===== config.mk =====
export PLATFORM = ihp-sg13g2
export DESIGN_NAME = plab4_net_router_output_terminal_ctrl_tp
export DESIGN_NICKNAME = d
export VERILOG_FILES = /design/src/rtl/plab4_net_router_output_terminal_ctrl_tp.sv
export SDC_FILE = /design/constraint.sdc
export NUM_CORES = 1
export LEC_CHECK = 0
export BUFFER_PORTS_ARGS = -buffer_cell sg13g2_buf_2
export CORE_UTILIZATION = 43
export CTS_CLUSTER_DIAMETER = 50
export DETAILED_ROUTE_END_ITERATION = 8
export PLACE_DENSITY = 0.65
export RECOVER_POWER = 100
export REMOVE_ABC_BUFFERS = 1
export SKIP_CTS_REPAIR_TIMING = 1
export SLEW_MARGIN = 20
export SYNTH_ARGS = -nofsm -noshare
export SYNTH_HDL_FRONTEND = slang
export SYNTH_SLANG_ARGS = --single-unit

===== constraint.sdc =====
create_clock -name clk -period 1.5 [get_ports clk]
set_input_delay 0.075 -clock clk [delete_from_list [all_inputs] [get_ports clk]]
set_output_delay 0.075 -clock clk [all_outputs]
set_load 0.03 [all_outputs]

===== src/rtl/plab4_net_router_output_terminal_ctrl_tp.sv =====
// Terminal-side output controller for a two-domain timing-protected ring router.
// Optional same-cycle bypass of an empty queue: define PLAB4_NET_OTC_BYPASS_EN.
module plab4_net_router_output_terminal_ctrl_tp #(
    parameter int p_router_id      = 0,
    parameter int p_num_routers    = 8,
    parameter int p_msg_nbits      = 32,
    parameter int p_queue_depth    = 2,
    parameter int p_num_free_nbits = 3
) (
    input  logic                        clk,
    input  logic                        reset,
    input  logic                        domain,
    input  logic [2:0]                  reqs,
    output logic [2:0]                  grants,
    input  logic [p_msg_nbits-1:0]      in_msg,
    output logic                        out_val_d0,
    input  logic                        out_rdy_d0,
    output logic [p_msg_nbits-1:0]      out_msg_d0,
    output logic                        out_val_d1,
    input  logic                        out_rdy_d1,
    output logic [p_msg_nbits-1:0]      out_msg_d1,
    output logic [p_num_free_nbits-1:0] num_free_d0,
    output logic [p_num_free_nbits-1:0] num_free_d1
);

    localparam int c_ptr_nbits = (p_queue_depth > 1) ? $clog2(p_queue_depth) : 1;

    typedef logic [c_ptr_nbits-1:0]      ptr_t;
    typedef logic [p_num_free_nbits-1:0] cnt_t;

    localparam cnt_t c_depth = cnt_t'(p_queue_depth);

    // Router identity is carried only for hierarchy consistency.
    logic [31:0] unused_params;
    assign unused_params = 32'(p_router_id) ^ 32'(p_num_routers);

    function automatic logic [2:0] rr_pick(input logic [2:0] req, input logic [2:0] prio);
        logic [2:0] g;
        int         base;
        int         idx;
        g    = '0;
        base = 0;
        for (int i = 0; i < 3; i++)
            if (prio[i]) base = i;
        // Walk from farthest to nearest so the nearest requester wins.
        for (int k = 2; k >= 0; k--) begin
            idx = (base + k) % 3;
            if (req[idx]) g = 3'b001 << idx;
        end
        return g;
    endfunction

    function automatic ptr_t ptr_inc(input ptr_t p);
        if (p == ptr_t'(p_queue_depth - 1)) return '0;
        return p + ptr_t'(1);
    endfunction

    logic [2:0]             prio  [2];
    cnt_t                   count [2];
    ptr_t                   head  [2];
    ptr_t                   tail  [2];
    logic [p_msg_nbits-1:0] mem   [2][p_queue_depth];

    logic [1:0] rdy;
    logic [1:0] push;
    logic [1:0] pop;
    logic [1:0] byp;
    logic [1:0] val;
    logic [2:0] prio_act;
    logic       space_act;
    logic       grant_any;

    assign rdy = {out_rdy_d1, out_rdy_d0};

    // Grant enable looks only at the registered count of the active domain.
    always_comb begin
        prio_act  = domain ? prio[1] : prio[0];
        space_act = (domain ? count[1] : count[0]) < c_depth;
        grants    = '0;
        if (reset && space_act) grants = rr_pick(reqs, prio_act);
    end

    assign grant_any = |grants;

    always_comb begin
        for (int d = 0; d < 2; d++) begin
`ifdef PLAB4_NET_OTC_BYPASS_EN
            byp[d]  = grant_any && (domain == 1'(d)) && (count[d] == '0) && rdy[d];
`else
            byp[d]  = 1'b0;
`endif
            push[d] = grant_any && (domain == 1'(d)) && !byp[d];
            pop[d]  = (count[d] != '0) && rdy[d];
            val[d]  = (count[d] != '0) || byp[d];
        end
    end

    assign out_val_d0  = val[0];
    assign out_val_d1  = val[1];
    assign out_msg_d0  = byp[0] ? in_msg : mem[0][head[0]];
    assign out_msg_d1  = byp[1] ? in_msg : mem[1][head[1]];
    assign num_free_d0 = c_depth - count[0];
    assign num_free_d1 = c_depth - count[1];

    always_ff @(posedge clk or negedge reset) begin
        if (!reset) begin
            for (int d = 0; d < 2; d++) begin
                count[d] <= '0;
                head[d]  <= '0;
                tail[d]  <= '0;
                prio[d]  <= 3'b001;
            end
        end else begin
            for (int d = 0; d < 2; d++) begin
                if (push[d]) tail[d] <= ptr_inc(tail[d]);
                if (pop[d])  head[d] <= ptr_inc(head[d]);
                if (push[d] && !pop[d])
                    count[d] <= count[d] + cnt_t'(1);
                else if (pop[d] && !push[d])
                    count[d] <= count[d] - cnt_t'(1);
            end
            // Only the active domain's pointer rotates; the other holds.
            if (grant_any) begin
                if (domain) prio[1] <= {grants[1:0], grants[2]};
                else        prio[0] <= {grants[1:0], grants[2]};
            end
        end
    end

    always_ff @(posedge clk) begin
        for (int d = 0; d < 2; d++)
            if (push[d]) mem[d][tail[d]] <= in_msg;
    end

endmodule


==> flow_metrics.tcl, run 1 <==
set metrics [dict create \
    stdcell_count 798 \
    initial_core_util_pct 43.45 \
    ys.flop_type "dfrbpq_1" \
    fill_cells 1335 \
    cts_max_level 5 \
    final_core_util_pct 58.77 \
    r2r_setup_slack_ns 0.12 \
    fp-row-count 43 \
    ios 115 \
    io_buffers 114 \
    dr.pass1.iters 4 \
    synth_top_area_share_pct 60.18 \
    core-area_sq_mm 0.02660 \
    first_global_vias 4602 \
    synth_cell_types 24 \
    skew_ns 0.005494 \
    synthTopCellsByCount "mux2_1 (190), dfrbpq_1 (142), buf_1 (13), nand2_1 (11), o21ai_1 (11)" \
    max_slew_margin_pct 88.31 \
    p_leak_uw 0.8098 \
    fp.dieArea_sq_mm 0.03959 \
    synth_warnings 1 \
    drtAntennaViolNets 0 \
    track_usage_pct 7.094 \
    hold_path.class "in2reg" \
    area_growth_pct 35.27 \
    fmax_mhz 709.9 \
    drcViolationCount 0 \
    drv_cap 0 \
    status "finished, violations left" \
    drive_gt1_share_pct 17.29 \
    reg2reg_to "mem[0][66]$_DFFE_PP_" \
    numCtsBuffers 49 \
    reg2reg_from "count[1]$_DFFE_PN0P_" \
    drtIter0Drc 128 \
    nNetsFinal 826 \
    hpwl_microns 15460 \
    drv_fanout 1 \
    cts_tree "done" \
    gp_congestion 0.5257 \
    yosys.area.top_type "dfrbpq_1" \
    grt_setup_unrepaired "false" \
    grt_antenna_before_repair 0 \
    ff2ff_path_depth 6 \
    num_vias 4153 \
    viasPerCell 5.204 \
    clockPowerShare_pct 24.8 \
    worst_pin_slew_ns 0.2931 \
    slowest_delay_ns 0.32 \
    cp.buffers_inverters 3 \
    violations "fanout limit" \
    hold_depth 4 \
    syn_inst 443 \
    synth_area_sq_mm 0.01156 \
    worstSetupPathType "reg2out" \
    setup_slack_ns 0.09134 \
    min_period_ns 1.409 \
    dp_slack_ns 0.1213 \
    clockBufferDepth 3 \
    die_x_microns 199.0 \
    clk_latency_ns 0.37 \
    setup_viol 0 \
    critPathCaptureType "output pin" \
    critPathTopFamily "buffers and inverters" \
    hold_violations 0 \
    synth_seq_cells 142 \
    min_to "prio[1]$_DFFE_PN0P_" \
    p_int_uw 13510 \
    power_uw 18330 \
    seq_area_frac_synth_pct 60.18 \
    post-route-period-util_pct 93.91 \
    synthMostInstantiatedCell "mux2_1" \
    cp_slowest_cell "dfrbpq_1" \
    crit_required_ns 1.42 \
    combinationalPowerShare_pct 29.7 \
    critPathMaxFanout 8 \
    grt_pass1_wl_microns 31780 \
    yosys-top-cells-area "dfrbpq_1 (60%), mux2_1 (30%), xnor2_1 (1.3%)" \
    path_clk_slew_ns 0.03 \
    vdd_drop_max_v 0.01062 \
    seqPwrFrac_pct 45.6 \
    startpoint_type "flip-flop" \
    min-delay-start "reqs[2]" \
    critPathArrivalTime_ns 1.33 \
    wl_microns 20720 \
    placed_cells 697 \
    slew_viol_final 0 \
    cts-root-buf "buf_8" \
    grt_max_degree 17 \
    path_cells "buf_4 -> buf_1 -> mux2_1 -> buf_2" \
    switchingPower_uw 4818 \
    syn-mean-instance-area_sq_um 26.09 \
    powerDensity_mw_per_mm2 1172 \
    antennaDiodeCount 0 \
    taps 0 \
    p_sw_share_pct 26.29 \
    clock-sinks 142 \
    wl_per_cell_microns 25.96 \
    grt_remaining_overflow 0 \
    die_height_microns 199.0 \
]
layer usage:
| metal | GRT usage (%) | routed length (microns) |
|---|---|---|
| Metal5 | 0 | 0 |
| Metal4 | 0 | 33 |
| Metal3 | 12.22 | 9808 |
| Metal2 | 16.54 | 10870 |
cell type report:
class | instances | area, sq um | share of cell area [%]
tie | 128 | 929.0 | 5.941
inverter | 10 | 54.43 | 0.3481
clock buffer | 49 | 1504 | 9.619
timing repair buffer | 195 | 1927 | 12.32
multi-input combinational | 260 | 4188 | 26.78
sequential | 142 | 6958 | 44.50
clock inverter | 14 | 76.20 | 0.4874
worst max-delay path by stage:
| stage | start | end | slack, ns | cells after the start |
|---|---|---|---|---|
| 4_1_cts | head[1]$_DFFE_PN0P_ | out_msg_d0[16] | 0.02 | 3 |
| 2_1_floorplan | count[4]$_DFFE_PN0P_ | mem[0][0]$_DFFE_PP_ | -0.68 | 3 |
| 3_5_place_dp | count[4]$_DFFE_PN0P_ | mem[0][37]$_DFFE_PP_ | 0.12 | 5 |
| 3_3_place_gp | count[4]$_DFFE_PN0P_ | mem[0][38]$_DFFE_PP_ | 0.15 | 5 |
| 6_report | head[0]$_DFFE_PN0P_ | out_msg_d1[8] | 0.09 | 4 |
| 5_1_grt | head[0]$_DFFE_PN0P_ | out_msg_d1[17] | 0.0002 | 3 |
registers in the layout, summed over array words and instances (netlist names):
signal and flops:
prio 4, tail 2, count 6, head 2, mem 128
layout by cell type (no fill, tap or decap), drive strengths merged:
| cell | Yosys | final |
|---|---|---|
| nor2 | 8 | 8 |
| nand2b | 2 | 2 |
| or2 | 2 | 2 |
| nand4 | 6 | 6 |
| a21o | 3 | 3 |
| nand3 | 6 | 6 |
| inv | 10 | 24 |
| mux2 | 194 | 194 |
| o21ai | 11 | 11 |
| tiehi | 1 | 128 |
| or3 | 1 | 1 |
| buf | 30 | 206 |
| nand2 | 11 | 11 |
| nor3 | 1 | 1 |
| dlygate4sd3 | 0 | 38 |
| a22oi | 1 | 1 |
| dfrbpq | 142 | 142 |
| xnor2 | 10 | 10 |
| a21oi | 4 | 4 |
logic make-up (layout without fill, tap and decap cells):
logic type,count (synthesis),in the layout,share of synthesized area (%)
AO/OA/AOI/OAI,19,19,1.601
XOR/XNOR,10,10,1.256
buffers and inverters,40,268,3.500
flip-flops,142,142,60.18
multiplexers,194,194,30.51
other,1,128,0.06278
AND/OR/NAND/NOR,37,37,2.888
per-stage QoR:
step | TNS, ns | cell area [sq um] | hold WS (ns)
floorplan | -28.70 | 12130 | 0.1475
global placement | 0 | 13540 | 0.2244
detailed placement | 0 | 13540 | 0.2355
CTS | 0 | 15120 | -0.1560
finish | 0 | 15640 | 0.06960
global route | 0 | 15640 | 0.07149
worst reg2reg max path: cells and delay by family (launching register included):
kind / cells / stage delay [ns]
AND/OR/NAND/NOR: 3 / 0.55
flip-flops: 1 / 0.22
multiplexers: 1 / 0.16
buffers and inverters: 2 / 0.32
power groups by stage:
stage | clock network (uW) | registers, uW | logic (uW)
final | 4540 | 8350 | 5440
after global routing | 4810 | 8510 | 5870
after CTS | 4620 | 8370 | 5690
after detailed placement | 0 | 8400 | 5640
after global placement | 0 | 8340 | 5590
after floorplan | 0 | 8290 | 3840
Note: power is estimated with default switching activity, not from simulation.
==> run 2: changes to the inputs <==
ABC_AREA = 1   (was not set)
PLACE_DENSITY = not set   (was 0.65)
==> flow_metrics.tcl, run 2 <==
set metrics [dict create \
    final_core_util_pct 61.63 \
    path_clk_slew_ns 0.03 \
    io_buffers 114 \
    drive_gt1_share_pct 34.25 \
    powerDensity_mw_per_mm2 1033 \
    r2r_setup_slack_ns -0.03 \
    synth_cell_types 25 \
    wl_per_cell_microns 21.80 \
    critPathMaxFanout 6 \
    dr.pass1.iters 6 \
    core-area_sq_mm 0.02939 \
    dp_slack_ns -0.04031 \
    drcViolationCount 0 \
    layout_commonest_cell "nand2_2" \
    num_vias 5244 \
    critPathArrivalTime_ns 1.76 \
    timing.hold.ws_ns -0.03642 \
    fp-row-count 45 \
    grt_remaining_overflow 0 \
    hold_violations 4 \
    yosys-top-cells-area "dfrbpq_1 (54%), nand2_2 (10%), o21ai_1 (9.4%)" \
    drtAntennaViolNets 0 \
    violations "hold timing, fanout limit, setup timing" \
    min-delay-start "in_msg[28]" \
    clk_latency_ns 0.37 \
    setup_slack_ns -0.02693 \
    gp_congestion 0.4943 \
    fmax_mhz 654.9 \
    top_layer_used "Metal4" \
    ios 115 \
    dr_wl_metal4_microns 186 \
    die_x_microns 208.4 \
    wl_microns 23110 \
    grt_max_degree 17 \
    max_slew_margin_pct 89.52 \
    reg2reg_from "prio[2]$_DFFE_PN0P_" \
    nNetsFinal 1088 \
    p_leak_uw 0.8721 \
    slowest_delay_ns 0.19 \
    ys.flop_type "dfrbpq_1" \
    area_growth_pct 40.17 \
    post-route-period-util_pct 101.8 \
    status "finished, violations left" \
    critPathTopFamily "simple AND/OR/NAND/NOR gates" \
    cts_max_level 5 \
    clockBufferDepth 3 \
    cpMostUsedCell "nand2_2" \
    initial_core_util_pct 43.97 \
    setup_viol 10 \
    hpwl_microns 16580 \
    grt_setup_unrepaired "true" \
    yosys.area.top_type "dfrbpq_1" \
    cp.buffers_inverters 7 \
    viasPerCell 4.947 \
    cts-root-buf "buf_8" \
    crit_required_ns 1.73 \
    reg2reg_to "mem[0][80]$_DFFE_PP_" \
    die_height_microns 208.4 \
    synthMostInstantiatedCell "dfrbpq_1" \
    seq_area_frac_synth_pct 53.83 \
    stdcell_count 1060 \
    ff2ff_path_depth 16 \
    syn-mean-instance-area_sq_um 19.85 \
    drv_fanout 1 \
    worst_pin_slew_ns 0.2629 \
    clock-sinks 142 \
    synthTopCellsByCount "dfrbpq_1 (142), o21ai_1 (134), nand2_2 (121), mux2_1 (64), nand2_1 (57)" \
    placed_cells 947 \
    power_uw 18710 \
    grt_pass1_wl_microns 34300 \
    syn_inst 651 \
    slew_viol_final 0 \
    first_global_vias 5508 \
    numCtsBuffers 49 \
    synth_seq_cells 142 \
    min_to "mem[0][124]$_DFFE_PP_" \
    critPathCaptureType "flip-flop" \
    taps 0 \
    skew_ns 0.01236 \
    startpoint_type "flip-flop" \
    grt_antenna_before_repair 0 \
    synth_area_sq_mm 0.01292 \
    cp_slowest_cell "dfrbpq_2" \
    synth_top_area_share_pct 53.83 \
    drtIter0Drc 129 \
    final_cell_mix "nand2_2 (142), dfrbpq_1 (138), o21ai_1 (134), tiehi (128), buf_2 (97)" \
    antennaDiodeCount 0 \
    hold_path.class "in2reg" \
    synth_warnings 1 \
    fp.dieArea_sq_mm 0.04342 \
    wl_metal3_microns 10360 \
    hold_depth 3 \
    track_usage_pct 6.866 \
    worstSetupPathType "reg2reg" \
    wl_metal2_microns 12560 \
    min_period_ns 1.527 \
    path_cells "inv_2 -> nand2_2 -> nand2_2 -> nand3_1 -> o21ai_1 -> buf_1 -> nor4_2 -> inv_1 -> nand3_1 -> nand2_2 -> inv_2 -> nand2_2 -> buf_8 -> buf_16 -> buf_8 -> o21ai_1" \
    largest_reg_flops 128 \
    drv_cap 0 \
    cts_tree "done" \
    vdd_drop_max_v 0.009475 \
]
==> run 2: cell types whose count changed after synthesis, moves of 9 or more <==
cell / delta
buf_16: +16
mux2_1: -126
nand2_1: +46
nand2_2: +121
buf_2: -9
o21ai_1: +123
buf_8: +9
inv_1: +44
==> run 2: worst max path at each step <==
stage / startpoint / endpoint / cells after the start
2_1_floorplan: count[2]$_DFFE_PN0P_ / mem[0][100]$_DFFE_PP_ / 11
3_3_place_gp: domain / mem[0][31]$_DFFE_PP_ / 17
3_5_place_dp: domain / mem[0][43]$_DFFE_PP_ / 14
4_1_cts: prio[2]$_DFFE_PN0P_ / mem[0][60]$_DFFE_PP_ / 15
5_1_grt: prio[2]$_DFFE_PN0P_ / mem[0][103]$_DFFE_PP_ / 15
6_report: prio[2]$_DFFE_PN0P_ / mem[0][80]$_DFFE_PP_ / 16
==> run 2: tightest hold or removal path, delay by kind of cell <==
family | cells | cell delay, ns
compound gates | 1 | 0.08
buf+inv | 2 | 0.15
==> run 2: layout make-up <==
class / count / area [sq um]
clock inverters: 14 / 76.20
tie cells: 128 / 929.0
flip-flops and latches: 142 / 6964
repair buffers: 259 / 3732
inverters: 58 / 341.1
clock buffers: 49 / 1504
multi-input cells: 410 / 4569
fillers: 1452 / 11280
==> run 2: stage by stage <==
| stage | area (sq um) | TNS [ns] |
|---|---|---|
| 2_1_floorplan | 12710 | -80.29 |
| 3_5_place_dp | 15000 | -0.8644 |
| 6_report | 18120 | -0.1387 |
| 5_1_grt | 18120 | -14.67 |
| 3_3_place_gp | 15000 | -0.03799 |
| 4_1_cts | 16580 | -0.02131 |
==> run 2: power by group <==
| part | switching [uW] | internal, uW |
|---|---|---|
| Sequential | 726 | 7470 |
| Clock | 1350 | 3190 |
| Combinational | 3130 | 2840 |
| Total | 5210 | 13500 |
==> run 2: cell families after synthesis <==
logic type / share of synthesized area (%)
other: 0.05616
AOI/OAI and AO/OA: 9.673
buffers and inverters: 11.36
muxes: 8.985
and+or+nand+nor: 15.20
xor gates and xnor gates: 0.8985
DFF: 53.83
==> run 2: per-layer routing <==
layer | track usage (%) | vias to the layer above
Metal5 | 0 | -
Metal3 | 11.60 | 30
Metal2 | 16.19 | 2290
Metal1 | - | 2924
Metal4 | 0.1127 | 0
